This run uses the ASAP7 PDK with modified .lib files. The gates' delay, capacitance and power values were changed, so the results differ from those of the original ASAP7. The other PDK files (.lef, .gds, wire RC) are unchanged.

$ cat config.mk
export PLATFORM = asap7
export DESIGN_NAME = con_run_ctl_flat
export DESIGN_NICKNAME = d
export VERILOG_FILES = /design/src/rtl/con_run_ctl_if.sv /design/src/rtl/con_run_ctl.sv /design/src/flat_wrapper.sv
export SDC_FILE = /design/constraint.sdc
export NUM_CORES = 1
export LEC_CHECK = 0
export BUFFER_PORTS_ARGS = -buffer_cell BUFx3_ASAP7_75t_R
export CORE_MARGIN = 1
export CORE_UTILIZATION = 47
export CORNER = WC
export DETAILED_ROUTE_END_ITERATION = 10
export HOLD_SLACK_MARGIN = 2.0
export PLACE_DENSITY = 0.88
export SYNTH_ARGS = -nofsm -noshare
export SYNTH_HDL_FRONTEND = slang
export SYNTH_SLANG_ARGS = --single-unit
export WC_NLDM_LIB_FILES = /design/modified/asap7sc7p5t_AO_RVT_SS_nldm_211120.lib /design/modified/asap7sc7p5t_INVBUF_RVT_SS_nldm_220122.lib /design/modified/asap7sc7p5t_OA_RVT_SS_nldm_211120.lib /design/modified/asap7sc7p5t_SIMPLE_RVT_SS_nldm_211120.lib /design/modified/asap7sc7p5t_SEQ_RVT_SS_nldm_220123.lib
$ cat constraint.sdc
# times in ps, capacitances in fF
create_clock -name clk -period 270 [get_ports clk]
set_input_delay 27 -clock clk [delete_from_list [all_inputs] [get_ports clk]]
set_output_delay 27 -clock clk [all_outputs]
set_load 10 [all_outputs]
$ cat src/rtl/con_run_ctl_if.sv
// con_run_ctl_if: console diag, step, halt and ucode-state signals of the CON run/start control.
// The master drives the request side; the slave (con_run_ctl) drives the status side.
interface con_run_ctl_if #(
  parameter int STEP_W = 8,
  parameter int NFLAGS = 4
);
  logic                DIAG_CTL_FUNC_01x;
  logic [2:0]          DS;
  logic [STEP_W-1:0]   EBUS_DATA;
  logic                INSTR_DONE;
  logic                HALT_REQ;
  logic                COND_EBOX_STATE;
  // Bit j carries CRAM magic bit j; flag i uses set = bit 2i+1, hold = bit 2i+2.
  logic [2*NFLAGS:0]   MAGIC;

  logic                RUN;
  logic                START;
  logic                INSTR_GO;
  logic                EBOX_HALTED;
  logic                PI_DISABLE;
  logic                STEP_ACTIVE;
  logic [STEP_W-1:0]   STEP_CNT;
  logic [NFLAGS-1:0]   UCODE_STATE;

  modport master (
    output DIAG_CTL_FUNC_01x, DS, EBUS_DATA, INSTR_DONE, HALT_REQ, COND_EBOX_STATE, MAGIC,
    input  RUN, START, INSTR_GO, EBOX_HALTED, PI_DISABLE, STEP_ACTIVE, STEP_CNT, UCODE_STATE
  );

  modport slave (
    input  DIAG_CTL_FUNC_01x, DS, EBUS_DATA, INSTR_DONE, HALT_REQ, COND_EBOX_STATE, MAGIC,
    output RUN, START, INSTR_GO, EBOX_HALTED, PI_DISABLE, STEP_ACTIVE, STEP_CNT, UCODE_STATE
  );
endinterface

$ cat src/rtl/con_run_ctl.sv
// con_run_ctl: EBOX run/start control for the CON board. Decodes console diag functions into a
// delayed RUN level and START pulse, and holds INSTR_GO, EBOX_HALTED, step count and ucode flags.
module con_run_ctl #(
  parameter int SYNC_DEPTH = 3,
  parameter int STEP_W     = 8,
  parameter int NFLAGS     = 4
) (
  input  logic         clk,
  input  logic         RESET,
  con_run_ctl_if.slave bus
);
  localparam int              CNT_W        = 4;
  localparam logic [CNT_W-1:0] START_LOAD  = 4'(SYNC_DEPTH - 1);
  localparam bit               DIRECT_START = (SYNC_DEPTH < 2);

  logic                  w_clr_run;
  logic                  w_set_run;
  logic                  w_continue;
  logic                  w_step_load;
  logic                  w_dec;
  logic                  w_expire;
  logic                  w_run_nxt;
  logic                  w_start_fire;
  logic [CNT_W-1:0]      w_start_cnt_nxt;
  logic [NFLAGS-1:0]     w_ucode_nxt;
  logic                  w_unused_magic0;

  logic [SYNC_DEPTH-1:0] r_run_pipe;
  logic [CNT_W-1:0]      r_start_cnt;
  logic                  r_start;
  logic                  r_instr_go;
  logic                  r_halted;
  logic                  r_step_active;
  logic [STEP_W-1:0]     r_step_cnt;
  logic [NFLAGS-1:0]     r_ucode;

  // Diag function decode; DS 4..7 belong to other CON functions and are ignored here.
  always_comb begin
    w_clr_run   = 1'b0;
    w_set_run   = 1'b0;
    w_continue  = 1'b0;
    w_step_load = 1'b0;
    if (bus.DIAG_CTL_FUNC_01x) begin
      case (bus.DS)
        3'd0:    w_clr_run   = 1'b1;
        3'd1:    w_set_run   = 1'b1;
        3'd2:    w_continue  = 1'b1;
        3'd3:    w_step_load = 1'b1;
        default: w_clr_run   = 1'b0;
      endcase
    end else begin
      w_clr_run = 1'b0;
    end
  end

  // Step decrement and expiry; a same-cycle load pre-empts both.
  always_comb begin
    w_dec    = bus.INSTR_DONE & r_run_pipe[SYNC_DEPTH-1] & r_step_active;
    w_expire = 1'b0;
    if (w_dec && !w_step_load && (r_step_cnt == STEP_W'(1))) begin
      w_expire = 1'b1;
    end else begin
      w_expire = 1'b0;
    end
  end

  // Run latch next value: SET_RUN beats both CLR_RUN and step expiry.
  always_comb begin
    w_run_nxt = r_run_pipe[0];
    if (w_set_run) begin
      w_run_nxt = 1'b1;
    end else if (w_clr_run || w_expire) begin
      w_run_nxt = 1'b0;
    end else begin
      w_run_nxt = r_run_pipe[0];
    end
  end

  // Start down-counter: non-zero means a start is pending, and further CONTINUEs are ignored.
  always_comb begin
    w_start_cnt_nxt = r_start_cnt;
    w_start_fire    = 1'b0;
    if (r_start_cnt != 4'd0) begin
      w_start_cnt_nxt = r_start_cnt - 4'd1;
      w_start_fire    = (r_start_cnt == 4'd1);
    end else if (w_continue) begin
      if (DIRECT_START) begin
        w_start_fire = 1'b1;
      end else begin
        w_start_cnt_nxt = START_LOAD;
      end
    end else begin
      w_start_cnt_nxt = 4'd0;
    end
  end

  // Ucode state flags: set wins, otherwise hold keeps, otherwise clear.
  always_comb begin
    w_ucode_nxt = r_ucode;
    for (int i = 0; i < NFLAGS; i++) begin
      if (!bus.COND_EBOX_STATE) begin
        w_ucode_nxt[i] = r_ucode[i];
      end else if (bus.MAGIC[2*i+1]) begin
        w_ucode_nxt[i] = 1'b1;
      end else if (bus.MAGIC[2*i+2]) begin
        w_ucode_nxt[i] = r_ucode[i];
      end else begin
        w_ucode_nxt[i] = 1'b0;
      end
    end
  end

  // Run latch followed by SYNC_DEPTH-1 delay flops; reset flushes any in-flight change.
  always_ff @(posedge clk) begin
    if (RESET) begin
      r_run_pipe <= '0;
    end else begin
      r_run_pipe[0] <= w_run_nxt;
      for (int i = 1; i < SYNC_DEPTH; i++) begin
        r_run_pipe[i] <= r_run_pipe[i-1];
      end
    end
  end

  // Start counter and registered START pulse.
  always_ff @(posedge clk) begin
    if (RESET) begin
      r_start_cnt <= 4'd0;
      r_start     <= 1'b0;
    end else begin
      r_start_cnt <= w_start_cnt_nxt;
      r_start     <= w_start_fire;
    end
  end

  // INSTR_GO (CONTINUE beats INSTR_DONE) and EBOX_HALTED (HALT_REQ beats CONTINUE).
  always_ff @(posedge clk) begin
    if (RESET) begin
      r_instr_go <= 1'b0;
      r_halted   <= 1'b0;
    end else begin
      if (w_continue) begin
        r_instr_go <= 1'b1;
      end else if (bus.INSTR_DONE) begin
        r_instr_go <= 1'b0;
      end else begin
        r_instr_go <= r_instr_go;
      end
      if (bus.HALT_REQ) begin
        r_halted <= 1'b1;
      end else if (w_continue) begin
        r_halted <= 1'b0;
      end else begin
        r_halted <= r_halted;
      end
    end
  end

  // Step counter: load wins over decrement; never wraps below zero.
  always_ff @(posedge clk) begin
    if (RESET) begin
      r_step_cnt    <= '0;
      r_step_active <= 1'b0;
    end else if (w_step_load) begin
      r_step_cnt    <= bus.EBUS_DATA;
      r_step_active <= (bus.EBUS_DATA != '0);
    end else if (w_dec && (r_step_cnt != '0)) begin
      r_step_cnt    <= r_step_cnt - STEP_W'(1);
      r_step_active <= ~w_expire;
    end else begin
      r_step_cnt    <= r_step_cnt;
      r_step_active <= r_step_active;
    end
  end

  // Ucode state flag register.
  always_ff @(posedge clk) begin
    if (RESET) begin
      r_ucode <= '0;
    end else begin
      r_ucode <= w_ucode_nxt;
    end
  end

  assign w_unused_magic0 = bus.MAGIC[0];

  assign bus.RUN         = r_run_pipe[SYNC_DEPTH-1];
  assign bus.START       = r_start;
  assign bus.INSTR_GO    = r_instr_go;
  assign bus.EBOX_HALTED = r_halted;
  assign bus.PI_DISABLE  = ~r_run_pipe[SYNC_DEPTH-1] | r_halted;
  assign bus.STEP_ACTIVE = r_step_active;
  assign bus.STEP_CNT    = r_step_cnt;
  assign bus.UCODE_STATE = r_ucode;
endmodule

$ cat src/flat_wrapper.sv
// flat-port wrapper written by rule: the top's interface ports become plain ports
module con_run_ctl_flat 
#(
  parameter int SYNC_DEPTH = 3,
  parameter int STEP_W     = 8,
  parameter int NFLAGS     = 4
)
  (clk, RESET, bus_DIAG_CTL_FUNC_01x, bus_DS, bus_EBUS_DATA, bus_INSTR_DONE, bus_HALT_REQ, bus_COND_EBOX_STATE, bus_MAGIC, bus_RUN, bus_START, bus_INSTR_GO, bus_EBOX_HALTED, bus_PI_DISABLE, bus_STEP_ACTIVE, bus_STEP_CNT, bus_UCODE_STATE);
  con_run_ctl_if #(.STEP_W(STEP_W), .NFLAGS(NFLAGS)) bus_i ();
  input  logic clk;
  input  logic RESET;
  input wire logic [$bits(bus_i.DIAG_CTL_FUNC_01x)-1:0] bus_DIAG_CTL_FUNC_01x;
  input wire logic [$bits(bus_i.DS)-1:0] bus_DS;
  input wire logic [$bits(bus_i.EBUS_DATA)-1:0] bus_EBUS_DATA;
  input wire logic [$bits(bus_i.INSTR_DONE)-1:0] bus_INSTR_DONE;
  input wire logic [$bits(bus_i.HALT_REQ)-1:0] bus_HALT_REQ;
  input wire logic [$bits(bus_i.COND_EBOX_STATE)-1:0] bus_COND_EBOX_STATE;
  input wire logic [$bits(bus_i.MAGIC)-1:0] bus_MAGIC;
  output wire logic [$bits(bus_i.RUN)-1:0] bus_RUN;
  output wire logic [$bits(bus_i.START)-1:0] bus_START;
  output wire logic [$bits(bus_i.INSTR_GO)-1:0] bus_INSTR_GO;
  output wire logic [$bits(bus_i.EBOX_HALTED)-1:0] bus_EBOX_HALTED;
  output wire logic [$bits(bus_i.PI_DISABLE)-1:0] bus_PI_DISABLE;
  output wire logic [$bits(bus_i.STEP_ACTIVE)-1:0] bus_STEP_ACTIVE;
  output wire logic [$bits(bus_i.STEP_CNT)-1:0] bus_STEP_CNT;
  output wire logic [$bits(bus_i.UCODE_STATE)-1:0] bus_UCODE_STATE;
  assign bus_i.DIAG_CTL_FUNC_01x = bus_DIAG_CTL_FUNC_01x;
  assign bus_i.DS = bus_DS;
  assign bus_i.EBUS_DATA = bus_EBUS_DATA;
  assign bus_i.INSTR_DONE = bus_INSTR_DONE;
  assign bus_i.HALT_REQ = bus_HALT_REQ;
  assign bus_i.COND_EBOX_STATE = bus_COND_EBOX_STATE;
  assign bus_i.MAGIC = bus_MAGIC;
  assign bus_RUN = bus_i.RUN;
  assign bus_START = bus_i.START;
  assign bus_INSTR_GO = bus_i.INSTR_GO;
  assign bus_EBOX_HALTED = bus_i.EBOX_HALTED;
  assign bus_PI_DISABLE = bus_i.PI_DISABLE;
  assign bus_STEP_ACTIVE = bus_i.STEP_ACTIVE;
  assign bus_STEP_CNT = bus_i.STEP_CNT;
  assign bus_UCODE_STATE = bus_i.UCODE_STATE;
  con_run_ctl #(.SYNC_DEPTH(SYNC_DEPTH), .STEP_W(STEP_W), .NFLAGS(NFLAGS)) u_core (.clk(clk), .RESET(RESET), .bus(bus_i));
endmodule
$ cat asap7_excerpts/config.mk
# From asap7/config.mk (excerpt)
# A value set with ?= is a default, which the design's own settings replace.
export DONT_USE_CELLS          = *x1p*_ASAP7* *xp*_ASAP7*
export DONT_USE_CELLS          += SDF* ICG*
export PLACE_DENSITY ?= 0.60
export MIN_ROUTING_LAYER       ?= M2
export MIN_CLK_ROUTING_LAYER   ?= M4
export MAX_ROUTING_LAYER       ?= M7
$ cat asap7_excerpts/tech.lef
# From asap7/lef/asap7_tech_1x_201209.lef (excerpt)
LAYER M1
  TYPE ROUTING ;
  DIRECTION VERTICAL ;
  PITCH 0.036 ;
  WIDTH 0.018 ;
END M1
LAYER M2
  TYPE ROUTING ;
  DIRECTION HORIZONTAL ;
  WIDTH 0.018 ;
  PITCH 0.045 0.036 ;
END M2
LAYER M3
  TYPE ROUTING ;
  DIRECTION VERTICAL ;
  PITCH 0.036 ;
  WIDTH 0.018 ;
END M3
LAYER M4
  TYPE ROUTING ;
  DIRECTION HORIZONTAL ;
  PITCH 0.048 ;
  WIDTH 0.024 ;
END M4
LAYER M5
  TYPE ROUTING ;
  DIRECTION VERTICAL ;
  PITCH 0.048 ;
  WIDTH 0.024 ;
END M5
LAYER M6
  TYPE ROUTING ;
  DIRECTION HORIZONTAL ;
  PITCH 0.064 ;
  WIDTH 0.032 ;
END M6
LAYER M7
  TYPE ROUTING ;
  DIRECTION VERTICAL ;
  PITCH 0.064 ;
  WIDTH 0.032 ;
  TYPE ROUTING ;
  DIRECTION VERTICAL ;
END M7
# From asap7/lef/asap7sc7p5t_28_R_1x_220121a.lef (excerpt)
SITE asap7sc7p5t
  CLASS CORE ;
  SIZE 0.054 BY 0.270 ;
END asap7sc7p5t
$ cat asap7_excerpts/setRC.tcl
# From asap7/setRC.tcl (excerpt)
# Resistance in kohm and capacitance in fF, per um of wire. Final timing uses extracted values instead.
set_layer_rc -layer M2 -resistance 4.62311E-02 -capacitance 1.84542E-01
set_layer_rc -layer M3 -resistance 3.63251E-02 -capacitance 1.53955E-01
set_layer_rc -layer M4 -resistance 2.03083E-02 -capacitance 1.89434E-01
set_layer_rc -layer M5 -resistance 1.93005E-02 -capacitance 1.71593E-01
set_layer_rc -layer M6 -resistance 1.18619E-02 -capacitance 1.76146E-01
set_layer_rc -layer M7 -resistance 1.25311E-02 -capacitance 1.47030E-01
set_wire_rc -signal -resistance 3.23151E-02 -capacitance 1.73323E-01
set_wire_rc -clock -resistance 5.13971E-02 -capacitance 1.44549E-01
$ cat asap7_excerpts/modified/cells.lib
/* Modified .lib (not the original ASAP7 values) */
/* Excerpt of the modified library that the flow read. It holds, for a selection of cell families,
   the type with the most instances after synthesis of run 1. It also covers part of the worst setup
   path after layout of run 1. Some of that path's arcs have their delay table, with only the index
   points near the path's slews and loads. The other tables are samples, cut to their first index
   points. All files have the units and conditions of the first. Other cells, attributes and tables
   are omitted. */
/* /design/modified/asap7sc7p5t_AO_RVT_SS_nldm_211120.lib (modified) */
library (asap7sc7p5t_AO_RVT_SS_nldm_211120) {
  delay_model : table_lookup;
  capacitive_load_unit (1,ff);
  leakage_power_unit : "1pW";
  time_unit : "1ps";
  voltage_unit : "1V";
  nom_voltage : 0.63;
  lu_table_template (delay_template_7x7_x1) {
    variable_1 : input_net_transition;
    variable_2 : total_output_net_capacitance;
  }
  cell (AO21x1_ASAP7_75t_R) {
    area : 0.08748;
    leakage_power () {
      value : 2808.2;
    }
    pin (Y) {
      direction : output;
      function : "(A1 * A2) + (B)";
      timing () {
        related_pin : "A1";
        timing_sense : positive_unate;
        timing_type : combinational;
        cell_rise (delay_template_7x7_x1) {
          index_1 ("5, 10");
          index_2 ("0.72, 1.44");
          values ( \
            "22.8133, 27.6678", \
            "23.9807, 28.8381" \
          );
        }
      }
    }
    pin (A1) {
      direction : input;
      capacitance : 0.493926;
      rise_capacitance : 0.493926;
      fall_capacitance : 0.486778;
    }
    pin (A2) {
      direction : input;
      capacitance : 0.507122;
      rise_capacitance : 0.506893;
      fall_capacitance : 0.507122;
    }
    pin (B) {
      direction : input;
      capacitance : 0.507975;
      rise_capacitance : 0.504327;
      fall_capacitance : 0.507975;
    }
  }
}
/* /design/modified/asap7sc7p5t_INVBUF_RVT_SS_nldm_220122.lib (modified) */
library (asap7sc7p5t_INVBUF_RVT_SS_nldm_211120) {
  lu_table_template (delay_template_7x7_x1) {
    variable_1 : input_net_transition;
    variable_2 : total_output_net_capacitance;
  }
  power_lut_template (power_template_7x7_x1) {
    variable_1 : input_transition_time;
    variable_2 : total_output_net_capacitance;
  }
  cell (BUFx2_ASAP7_75t_R) {
    area : 0.0729;
    leakage_power () {
      value : 2602.54;
    }
    pin (Y) {
      direction : output;
      function : "A";
      timing () {
        related_pin : "A";
        timing_sense : positive_unate;
        timing_type : combinational;
        cell_rise (delay_template_7x7_x1) {
          index_1 ("5, 10, 20");
          index_2 ("1.44, 2.88, 5.76");
          values ( \
            "25.1393, 30.5959, 40.5464", \
            "27.0933, 32.5744, 42.4224", \
            "30.7939, 36.2255, 46.1851" \
          );
        }
      }
    }
    pin (A) {
      direction : input;
      capacitance : 0.36468;
      rise_capacitance : 0.36468;
      fall_capacitance : 0.36459;
    }
  }
  cell (INVx1_ASAP7_75t_R) {
    area : 0.04374;
    leakage_power () {
      value : 1053.67;
    }
    pin (Y) {
      direction : output;
      function : "!A";
      timing () {
        related_pin : "A";
        timing_sense : negative_unate;
        timing_type : combinational;
        cell_rise (delay_template_7x7_x1) {
          index_1 ("5, 10");
          index_2 ("0.72, 1.44, 2.88");
          values ( \
            "8.54499, 12.576, 20.5357", \
            "10.0667, 14.1256, 22.0943" \
          );
        }
      }
      internal_power () {
        related_pin : "A";
        rise_power (power_template_7x7_x1) {
          index_1 ("5, 10");
          index_2 ("0.72, 1.44");
          values ( \
            "0.156282, 0.158694", \
            "0.151814, 0.155253" \
          );
        }
      }
    }
    pin (A) {
      direction : input;
      capacitance : 0.491951;
      rise_capacitance : 0.491951;
      fall_capacitance : 0.491395;
    }
  }
}
/* /design/modified/asap7sc7p5t_OA_RVT_SS_nldm_211120.lib (modified) */
library (asap7sc7p5t_OA_RVT_SS_nldm_211120) {
  lu_table_template (delay_template_7x7_x1) {
    variable_1 : input_net_transition;
    variable_2 : total_output_net_capacitance;
  }
  cell (OA21x2_ASAP7_75t_R) {
    area : 0.10206;
    leakage_power () {
      value : 3019.77;
    }
    pin (Y) {
      direction : output;
      function : "(A1 * B) + (A2 * B)";
    }
    pin (A1) {
      direction : input;
      capacitance : 0.384754;
      rise_capacitance : 0.381248;
      fall_capacitance : 0.384754;
    }
    pin (A2) {
      direction : input;
      capacitance : 0.407193;
      rise_capacitance : 0.407193;
      fall_capacitance : 0.406609;
    }
    pin (B) {
      direction : input;
      capacitance : 0.398706;
      rise_capacitance : 0.398706;
      fall_capacitance : 0.39416;
    }
  }
  cell (OA31x2_ASAP7_75t_R) {
    area : 0.2187;
    pin (Y) {
      direction : output;
      function : "(A1 * B1) + (A2 * B1) + (A3 * B1)";
      timing () {
        related_pin : "A3";
        timing_sense : positive_unate;
        timing_type : combinational;
        cell_rise (delay_template_7x7_x1) {
          index_1 ("10, 20");
          index_2 ("1.44, 2.88");
          values ( \
            "38.5351, 44.8046", \
            "41.5085, 47.7611" \
          );
        }
      }
    }
    pin (A1) {
      direction : input;
      capacitance : 0.615862;
      rise_capacitance : 0.608399;
      fall_capacitance : 0.615862;
    }
    pin (A2) {
      direction : input;
      capacitance : 0.619057;
      rise_capacitance : 0.613323;
      fall_capacitance : 0.619057;
    }
    pin (A3) {
      direction : input;
      capacitance : 0.753068;
      rise_capacitance : 0.753068;
      fall_capacitance : 0.750713;
    }
    pin (B1) {
      direction : input;
      capacitance : 0.349618;
      rise_capacitance : 0.349618;
      fall_capacitance : 0.345343;
    }
  }
}
/* /design/modified/asap7sc7p5t_SIMPLE_RVT_SS_nldm_211120.lib (modified) */
library (asap7sc7p5t_SIMPLE_RVT_SS_nldm_211120) {
  lu_table_template (delay_template_7x7_x1) {
    variable_1 : input_net_transition;
    variable_2 : total_output_net_capacitance;
  }
  power_lut_template (power_template_7x7_x1) {
    variable_1 : input_transition_time;
    variable_2 : total_output_net_capacitance;
  }
  cell (AND2x2_ASAP7_75t_R) {
    area : 0.08748;
    leakage_power () {
      value : 4810.52;
    }
    pin (Y) {
      direction : output;
      function : "(A * B)";
      internal_power () {
        related_pin : "B";
        rise_power (power_template_7x7_x1) {
          index_1 ("5, 10");
          index_2 ("1.44, 2.88");
          values ( \
            "0.23743, 0.247776", \
            "0.234526, 0.244186" \
          );
        }
      }
    }
    pin (A) {
      direction : input;
      capacitance : 0.465396;
      rise_capacitance : 0.465396;
      fall_capacitance : 0.45464;
    }
    pin (B) {
      direction : input;
      capacitance : 0.510004;
      rise_capacitance : 0.509484;
      fall_capacitance : 0.510004;
    }
  }
  cell (AND3x1_ASAP7_75t_R) {
    area : 0.08748;
    pin (Y) {
      direction : output;
      function : "(A * B * C)";
      timing () {
        related_pin : "A";
        timing_sense : positive_unate;
        timing_type : combinational;
        cell_rise (delay_template_7x7_x1) {
          index_1 ("10, 20, 40");
          index_2 ("0.72, 1.44, 2.88");
          values ( \
            "28.5469, 33.5216, 42.228", \
            "30.9271, 35.9164, 44.6167", \
            "35.9083, 40.8819, 49.5753" \
          );
        }
      }
    }
    pin (A) {
      direction : input;
      capacitance : 0.570615;
      rise_capacitance : 0.568928;
      fall_capacitance : 0.570615;
    }
    pin (B) {
      direction : input;
      capacitance : 0.531578;
      rise_capacitance : 0.531578;
      fall_capacitance : 0.522063;
    }
    pin (C) {
      direction : input;
      capacitance : 0.530757;
      rise_capacitance : 0.530757;
      fall_capacitance : 0.519403;
    }
  }
  cell (AND4x2_ASAP7_75t_R) {
    area : 0.11664;
    pin (Y) {
      direction : output;
      function : "(A * B * C * D)";
      timing () {
        related_pin : "C";
        timing_sense : positive_unate;
        timing_type : combinational;
        cell_rise (delay_template_7x7_x1) {
          index_1 ("10, 20, 40");
          index_2 ("2.88, 5.76");
          values ( \
            "51.1254, 61.3864", \
            "52.9114, 63.1812", \
            "56.2727, 66.4811" \
          );
        }
      }
    }
    pin (A) {
      direction : input;
      capacitance : 0.573995;
      rise_capacitance : 0.573569;
      fall_capacitance : 0.573995;
    }
    pin (B) {
      direction : input;
      capacitance : 0.530551;
      rise_capacitance : 0.530551;
      fall_capacitance : 0.520633;
    }
    pin (C) {
      direction : input;
      capacitance : 0.526777;
      rise_capacitance : 0.526777;
      fall_capacitance : 0.515916;
    }
    pin (D) {
      direction : input;
      capacitance : 0.545157;
      rise_capacitance : 0.545157;
      fall_capacitance : 0.533061;
    }
  }
  cell (AND5x2_ASAP7_75t_R) {
    area : 0.2916;
    pin (Y) {
      direction : output;
      function : "(A * B * C * D * E)";
      timing () {
        related_pin : "E";
        timing_sense : positive_unate;
        timing_type : combinational;
        cell_rise (delay_template_7x7_x1) {
          index_1 ("20, 40");
          index_2 ("5.76, 11.52, 23.04");
          values ( \
            "65.7278, 83.3254, 115.615", \
            "69.0499, 86.6014, 118.924" \
          );
        }
      }
    }
    pin (A) {
      direction : input;
      capacitance : 0.968047;
      rise_capacitance : 0.965359;
      fall_capacitance : 0.968047;
    }
    pin (B) {
      direction : input;
      capacitance : 0.920507;
      rise_capacitance : 0.920507;
      fall_capacitance : 0.888396;
    }
    pin (C) {
      direction : input;
      capacitance : 0.948808;
      rise_capacitance : 0.948808;
      fall_capacitance : 0.916035;
    }
    pin (D) {
      direction : input;
      capacitance : 0.917264;
      rise_capacitance : 0.917264;
      fall_capacitance : 0.876886;
    }
    pin (E) {
      direction : input;
      capacitance : 0.902793;
      rise_capacitance : 0.902793;
      fall_capacitance : 0.863403;
    }
  }
  cell (NAND2x1_ASAP7_75t_R) {
    area : 0.08748;
    leakage_power () {
      value : 1060.7;
    }
    pin (Y) {
      direction : output;
      function : "(!A) + (!B)";
      timing () {
        related_pin : "A";
        timing_sense : negative_unate;
        timing_type : combinational;
        cell_rise (delay_template_7x7_x1) {
          index_1 ("5, 10");
          index_2 ("0.72, 1.44, 2.88");
          values ( \
            "11.4731, 15.1111, 22.2337", \
            "12.7333, 16.4025, 23.5548" \
          );
        }
      }
    }
    pin (A) {
      direction : input;
      capacitance : 0.73067;
      rise_capacitance : 0.73067;
      fall_capacitance : 0.705012;
    }
    pin (B) {
      direction : input;
      capacitance : 0.730311;
      rise_capacitance : 0.730238;
      fall_capacitance : 0.730311;
    }
  }
  cell (NOR2x1_ASAP7_75t_R) {
    area : 0.08748;
    leakage_power () {
      value : 1474.26;
    }
    pin (Y) {
      direction : output;
      function : "(!A * !B)";
      timing () {
        related_pin : "A";
        timing_sense : negative_unate;
        timing_type : combinational;
        cell_rise (delay_template_7x7_x1) {
          index_1 ("5, 10, 20");
          index_2 ("0.72, 1.44");
          values ( \
            "8.50627, 11.3428", \
            "9.50185, 12.3595", \
            "11.2253, 14.1043" \
          );
        }
      }
    }
    pin (A) {
      direction : input;
      capacitance : 0.930803;
      rise_capacitance : 0.903961;
      fall_capacitance : 0.930803;
    }
    pin (B) {
      direction : input;
      capacitance : 0.946097;
      rise_capacitance : 0.946097;
      fall_capacitance : 0.944392;
    }
  }
  cell (OR2x2_ASAP7_75t_R) {
    area : 0.08748;
    leakage_power () {
      value : 2343.57;
    }
    pin (Y) {
      direction : output;
      function : "(A) + (B)";
      timing () {
        related_pin : "A";
        timing_sense : positive_unate;
        timing_type : combinational;
        cell_rise (delay_template_7x7_x1) {
          index_1 ("5, 10");
          index_2 ("1.44, 2.88");
          values ( \
            "19.3484, 23.2841", \
            "20.7451, 24.6771" \
          );
        }
      }
    }
    pin (A) {
      direction : input;
      capacitance : 0.406809;
      rise_capacitance : 0.399593;
      fall_capacitance : 0.406809;
    }
    pin (B) {
      direction : input;
      capacitance : 0.418666;
      rise_capacitance : 0.418666;
      fall_capacitance : 0.417801;
    }
  }
  cell (XNOR2x1_ASAP7_75t_R) {
    area : 0.17496;
    leakage_power () {
      value : 3855.41;
    }
    pin (Y) {
      direction : output;
      function : "(A * B) + (!A * !B)";
      timing () {
        related_pin : "A";
        timing_sense : positive_unate;
        timing_type : combinational;
        when : "B";
        cell_rise (delay_template_7x7_x1) {
          index_1 ("5, 10, 20");
          index_2 ("0.72, 1.44");
          values ( \
            "22.4838, 25.1929", \
            "23.6267, 26.273", \
            "26.3616, 28.9102" \
          );
        }
      }
    }
    pin (A) {
      direction : input;
      capacitance : 1.212;
      rise_capacitance : 1.2016;
      fall_capacitance : 1.212;
    }
    pin (B) {
      direction : input;
      capacitance : 1.21967;
      rise_capacitance : 1.21466;
      fall_capacitance : 1.21967;
    }
  }
}
/* /design/modified/asap7sc7p5t_SEQ_RVT_SS_nldm_220123.lib (modified) */
library (asap7sc7p5t_SEQ_RVT_SS_nldm_220123) {
  lu_table_template (delay_template_7x7) {
    variable_1 : input_net_transition;
    variable_2 : total_output_net_capacitance;
  }
  power_lut_template (passive_power_template_7x1) {
    variable_1 : input_transition_time;
  }
  cell (DFFHQNx1_ASAP7_75t_R) {
    area : 0.2916;
    leakage_power () {
      value : 6170.55;
    }
    pin (QN) {
      direction : output;
      function : "IQN";
      timing () {
        related_pin : "CLK";
        timing_sense : non_unate;
        timing_type : rising_edge;
        cell_rise (delay_template_7x7) {
          index_1 ("40, 80");
          index_2 ("1.44, 2.88");
          values ( \
            "66.6075, 75.9922", \
            "74.3773, 83.7645" \
          );
        }
      }
    }
    pin (CLK) {
      direction : input;
      capacitance : 0.343911;
      rise_capacitance : 0.343857;
      fall_capacitance : 0.343911;
      internal_power () {
        when : "(!D * !QN)";
        fall_power (passive_power_template_7x1) {
          index_1 ("5, 10, 20");
          values ( \
            "0.568641, 0.565991, 0.560829" \
          );
        }
      }
    }
    pin (D) {
      direction : input;
      capacitance : 0.404039;
      rise_capacitance : 0.404039;
      fall_capacitance : 0.399366;
    }
    ff (IQN,IQNN) {
      clocked_on : "CLK";
      next_state : "!D";
    }
  }
}
# results with the modified .lib
# Cells and area after synthesis of run 1, for the excerpt's cell types
[synth_cells_by_type]
columns = ["cell", "n", "total_area_um2"]
rows = [
  ["INVx1", 28, 1.225],
  ["DFFHQNx1", 23, 6.707],
  ["AND2x2", 10, 0.875],
  ["AO21x1", 9, 0.787],
  ["OA21x2", 7, 0.714],
  ["NOR2x1", 7, 0.612],
  ["OR2x2", 5, 0.437],
  ["BUFx2", 5, 0.364],
  ["OA31x2", 4, 0.875],
  ["AND3x1", 4, 0.350],
  ["NAND2x1", 4, 0.350],
  ["AND4x2", 2, 0.233],
  ["XNOR2x1", 1, 0.175],
  ["types not in the excerpt (15)", 47, 5.963],
  ["all cells", 156, 19.668],
]

# Slew, load and delay along the final worst setup path of run 1
# Extracted parasitics: loads include the wires, and delays are computed at the effective capacitance, not at the whole load.
[layout_path_start]
kind = "flip-flop to flip-flop"
launch_clk_at_ps = 67.9
[layout_arcs]
columns = ["cell", "pins", "edges", "wire_delay_in_ps", "in_slew_ps", "load_cap_fF", "arc_delay_ps", "out_arrival_ps"]
rows = [
  ["DFFHQNx1", "CLK->QN", "rise->rise", 0.0, 54.9, 1.67, 70.9, 138.9],
  ["AND4x2", "C->Y", "rise->rise", 0.2, 31.7, 3.25, 56.0, 195.1],
  ["AND5x2", "E->Y", "rise->rise", 0.5, 33.7, 2.78, 58.9, 254.4],
  ["AND3x1", "A->Y", "rise->rise", 0.2, 29.2, 0.87, 34.2, 288.8],
  ["OA31x2", "A3->Y", "rise->rise", 0.1, 18.8, 0.56, 37.3, 326.2],
]
[layout_path_end]
t_arrival_ps = 326.2
required_time_ps = 327.8
setup_slack_ps = 1.6

# results with the modified .lib
==> metrics, run 1 <==
Yosys warning total=1; die area=just over 70 um2; Inserted Clock Buffers=3; sequential area share after synthesis=about a third; GR Util All Layers=around 7.5%; DRT M2 WL=152 um; die height=8.47 um; max_cap viols=0; most frequent cells in the layout=BUFx3, INVx1, DFFHQNx1, BUFx6f, AND2x2; RSZ-0062 raised after global routing=true; Final ANT Viol Nets=0; syn_nets=approximately 180; GP Congestion=just over 0.5; hold_ws=between 9 and 10 ps; CP peak stage delay=just over 70 ps; Worst-Skew Late Latency=68 ps; Placed Cells=~250; Hold Crit Class=primary input to flop; max frequency=~3.7 GHz; final hold violations=0; CTS tree=built; Layout Nets=roughly 240; port buffer count=between 40 and 50; Simple-Gate Fraction of Synth Area=27.0%; setup violators final=0; row count=23; fill count=between 150 and 200; CORE AREA=between 30 and 40 um2; async set-reset flop share out of synthesis=0%; ANT cells=0; Pwr Density=around 7500 mW/mm2; Comb pwr share=roughly 30%; synthesized flop and latch total=23; Area growth syn-to-layout=35.6%; clk sinks=23; Worst-path clk slew=between 50 and 60 ps; R2R setup slack=around 1.6 ps; commonest non-fill, non-tap cell in the layout=BUFx3; ys flop type=DFFHQNx1; DRT Pass-1 Iters=2; compound-gate portion of the synthesized area=24.8%; Flop pwr share=between 50% and 60%; Die X=about 8.5 um; CP Data Arrival Time=326 ps; worst vdd ir=approximately 3.3 mV; routed len/inst=between 1.5 and 2 um; CP endpoint kind=flop; Cell variety after synth=28; Final Instance Count excl. Fillers=about 260; mapped cell area=a little under 20 um2; total vias in the final route=between 1500 and 2000; Pwr Total=roughly 0.00020 W; post-synthesis xor/xnor area fraction=under 10%; DR WL M4=42 um; CP max-delay cell=DFFHQNx1; Setup TNS=0 ps; Post-Syn Instances=156; I/O pin cnt=44; H-tree depth=1; dpl hpwl=333 um; crit start category=flop; Clock Path Buffers=2; P_leak=about 600 nW; largest family of logic cells by synthesized area=simple AND/OR/NAND/NOR gates; Net Switching=about 0.000044 W; Root Buffer=BUFx2; number of global-route vias before repair=1579; initial core utilization=approximately 50%; crit path max fanout=4; Slew @ Worst Pin=90.5 ps; final period utilization=about 100%; clk_skew=just under 6 ps; first-pass GRT wire length=669 um; # DRC=0; Slew HR=71.7%; DRT Wirelength=~420 um; Setup CP Type=flop to flop; switching portion of total power=between 20% and 30%; M3 wire length=approximately 200 um; post-layout util=approximately two thirds; Initial DRC Count=24; status=completed; critical path cell sequence=AND4x2 > AND5x2 > AND3x1 > OA31x2; crit path time final=between 200 and 300 ps; routed vias/inst=around 6.3; Clock power frac=a little under a fifth; syn avg cell area=roughly 0.13 um2; largest net degree at the start of global routing=14; max-slew violations=0; GR Overflow Total=0; fraction of layout instances using a drive strength above 1=roughly half; Critical Path RT=~330 ps; adder and majority gate portion of the synthesized area=0%; cell internal pwr=~0.00015 W
==> critical path, delay by kind of cell, from the launching register on <==
| kind | cells | cell delay (ps) |
|---|---|---|
| simple gates | 3 | 149 |
| compound gates | 1 | 37 |
| flops | 1 | 71 |
==> power groups by stage <==
stage               sequential [W]   clock, W  combinational [W]
floorplan                 0.000109          0          0.0000323
global placement          0.000109          0          0.0000550
detailed placement        0.000109          0          0.0000555
CTS                       0.000105  0.0000365          0.0000570
global route              0.000105  0.0000386          0.0000598
finish                    0.000105  0.0000367          0.0000583
==> final cells by class <==
| class | instances | area, um2 | area share, % |
|---|---|---|---|
| multi-input cells | 93 | 10.7 | 40.1 |
| flip-flops and latches | 23 | 6.71 | 25.2 |
| repair buffers | 63 | 6.36 | 23.8 |
| well taps | 46 | 1.34 | 5.03 |
| inverters | 28 | 1.28 | 4.81 |
| clock buffers | 3 | 0.219 | 0.820 |
| clock inverters | 1 | 0.0583 | 0.219 |
==> final timing paths <==
| path | start | end | depth (start not counted) |
|---|---|---|---|
| setup / recovery | u_core.bus.STEP_CNT[2] | u_core.bus.STEP_CNT[6] | 4 |
| hold / removal | bus_MAGIC[1] | u_core.bus.UCODE_STATE[0] | 3 |
| setup reg to reg | u_core.bus.STEP_CNT[2] | u_core.bus.STEP_CNT[6] | 4 |
| hold reg to reg | u_core.r_run_pipe[1] | u_core.r_run_pipe[2] | 1 |
==> per-stage QoR <==
step / instance area [um2] / setup WS (ps)
after floorplan: 19.7 / -26.9
after global placement: 25.6 / 3.08
after detailed placement: 25.6 / -0.276
after CTS: 26.4 / 4.50
after global routing: 26.7 / -3.19
final: 26.7 / 1.57
==> kinds of logic (layout without fill, tap and decap cells) <==
| kind of cell | count (synthesis) | count (layout) |
|---|---|---|
| and+or+nand+nor | 54 | 54 |
| buffers and inverters | 40 | 95 |
| AOI/OAI and AO/OA | 37 | 37 |
| DFF | 23 | 23 |
| xor gates and xnor gates | 2 | 2 |
==> sequential cells by signal, indices dropped and copies added (netlist names) <==
register / flops
u_core.bus.STEP_CNT: 8
u_core.bus.STEP_ACTIVE: 1
u_core.r_start_cnt: 4
u_core.bus.START: 1
u_core.r_run_pipe: 3
u_core.bus.INSTR_GO: 1
u_core.bus.EBOX_HALTED: 1
u_core.bus.UCODE_STATE: 4
==> timing repair <==
item,CTS,global route
setup buffers,0,1
hold buffers,4,2
pin swaps,0,8
hold endpoints to repair,7,2
setup endpoints to repair,2,2
resized for setup,4,0
==> synth_stat cells, types with 5 or more instances <==
cell | count | area [um2]
AOI21x1 | 5 | 0.583
OR2x2 | 5 | 0.437
INVx1 | 28 | 1.22
AO21x1 | 9 | 0.787
NOR2x1 | 7 | 0.612
OA21x2 | 7 | 0.714
BUFx2 | 5 | 0.365
AND2x2 | 10 | 0.875
DFFHQNx1 | 23 | 6.71
AND4x1 | 5 | 0.510
AOI211x1 | 5 | 0.875
==> per-layer routing <==
metal | track usage (%) | share of wire, %
M5 | 3.15 | 5.3
M2 | 16.1 | 37
M4 | 2.04 | 10
M3 | 15.2 | 48
M7 | 0 | 0
M6 | 0 | 0
Note: power is estimated with default switching activity, not from simulation.
==> inputs of run 2 (changes only) <==
--- a/config.mk
+++ b/config.mk
@@ -6,11 +6,12 @@
 export NUM_CORES = 1
 export LEC_CHECK = 0
 export BUFFER_PORTS_ARGS = -buffer_cell BUFx3_ASAP7_75t_R
+export CORE_ASPECT_RATIO = 1.1
 export CORE_MARGIN = 1
 export CORE_UTILIZATION = 47
 export CORNER = WC
 export DETAILED_ROUTE_END_ITERATION = 10
-export HOLD_SLACK_MARGIN = 2.0
+export HOLD_SLACK_MARGIN = 12.0
 export PLACE_DENSITY = 0.88
 export SYNTH_ARGS = -nofsm -noshare
 export SYNTH_HDL_FRONTEND = slang
# results with the modified .lib
==> metrics, run 2 (synthesis results as in run 1) <==
setup violators final=0; final hold violations=0; Area growth syn-to-layout=39.6%; number of global-route vias before repair=1590; CTS tree=built; commonest non-fill, non-tap cell in the layout=BUFx3; CP Data Arrival Time=roughly 320 ps; routed len/inst=around 1.6 um; GR Overflow Total=0; CORE AREA=between 30 and 40 um2; largest net degree at the start of global routing=14; DRT Pass-1 Iters=4; hold path depth=3; clk_skew=4.91 ps; CP max-delay cell=DFFHQNx1; Pwr Density=between 7000 and 8000 mW/mm2; hold_ws=about 18 ps; status=completed; I/O pin cnt=44; RSZ-0062 raised after global routing=true; DRT Wirelength=around 420 um; routed vias/inst=5.95; Root Buffer=BUFx2; max FFs per register=8; crit path max fanout=4; H-tree depth=1; dpl hpwl=326 um; Initial DRC Count=32; Clock Path Buffers=2; clk sinks=23; Final Instance Count excl. Fillers=268; die area=between 70 and 80 um2; Setup TNS=0 ps; crit start category=flop; critical path cell sequence=AND4x2 > AND5x2 > AND3x1 > OA31x2; Final ANT Viol Nets=0; Worst-path clk slew=about 53 ps; Register-to-Register Path Depth=4; ANT cells=0; port buffer count=42; first-pass GRT wire length=between 600 and 700 um; Critical Path RT=~330 ps; total vias in the final route=about 1600; fraction of layout instances using a drive strength above 1=between 50% and 60%; most frequent cells in the layout=BUFx3, INVx1, DFFHQNx1, BUFx2, BUFx6f; Setup CP Type=flop to flop; final period utilization=98.1%; Slew @ Worst Pin=between 90 and 100 ps; GP Congestion=around 0.49; max_cap viols=0; Layout Nets=approximately 250; Placed Cells=approximately 250; CP endpoint kind=flop; P_leak=623 nW; die height=between 8 and 9 um; row count=24; Hold Crit Class=primary input to flop; crit path time final=265 ps; Worst-Skew Late Latency=between 60 and 70 ps; CP peak stage delay=70 ps; initial core utilization=49.7%; max-slew violations=0; max frequency=between 3 and 4 GHz; Slew HR=between 70% and 80%; # DRC=0; Die X=approximately 8 um; Inserted Clock Buffers=3; worst vdd ir=about 2.3 mV; GR Util All Layers=between 7 and 8%
==> run 2: changes by cell type in the layout (fill, tap and decap cells not counted), sizes merged <==
cell  previous run  this run
BUF             66        75
==> run 2: critical path, delay by kind of cell, from the launching register on <==
| kind | cells | cell delay (ps) |
|---|---|---|
| flops | 1 | 70 |
| compound gates | 1 | 37 |
| simple gates | 3 | 147 |
==> run 2: report_power, final <==
| part | switching (W) | internal [W] |
|---|---|---|
| Combinational | 0.0000232 | 0.0000381 |
| Sequential | 0.00000128 | 0.000103 |
| Clock | 0.0000201 | 0.0000166 |
==> run 2: final timing paths <==
path | from | slack, ps | to
worst max register to register | u_core.bus.STEP_CNT[3] | 5 | u_core.bus.STEP_CNT[6]
worst max-delay path | u_core.bus.STEP_CNT[3] | 5 | u_core.bus.STEP_CNT[6]
worst min-delay path | bus_EBUS_DATA[7] | 18 | u_core.bus.STEP_CNT[7]
worst min register to register | u_core.r_run_pipe[1] | 44 | u_core.r_run_pipe[2]
==> run 2: layout make-up <==
class / count / area (um2)
clock buffer: 3 / 0.219
clock inverter: 1 / 0.0583
fill: 201 / 12.1
inverter: 28 / 1.28
multi-input combinational: 93 / 10.7
sequential: 23 / 6.71
tap: 48 / 1.40
timing repair buffer: 72 / 7.09
==> run 2: stage by stage <==
stage                     power [W]  setup slack [ps]  utilization, %  instance area, um2
after floorplan            0.000141             -26.9               -                19.7
after global placement     0.000164              2.93            64.4                25.5
after detailed placement   0.000164          -0.00899            64.4                25.5
after CTS                  0.000202              4.02            68.7                27.2
after global routing       0.000208             -2.26            69.4                27.5
final                      0.000203              5.20            69.4                27.5
==> run 2: repair_timing <==
action / 4_1_cts / 5_1_grt
setup buffers: 0 / 1
pin swaps: 0 / 5
setup endpoints to repair: 2 / 3
gates resized for setup: 4 / 2
hold buffers: 16 / 0
hold endpoints to repair: 16 / 0
==> run 2: per-layer routing <==
metal	share of wire [%]	vias up	track usage, %	routed length (um)
M5	6.0	0	3.26	25
M6	0	0	0	0
M3	50	87	15.5	208
M1	-	660	-	-
M7	0	-	0	0
M4	7.9	24	2.20	33
M2	36	824	15.0	149
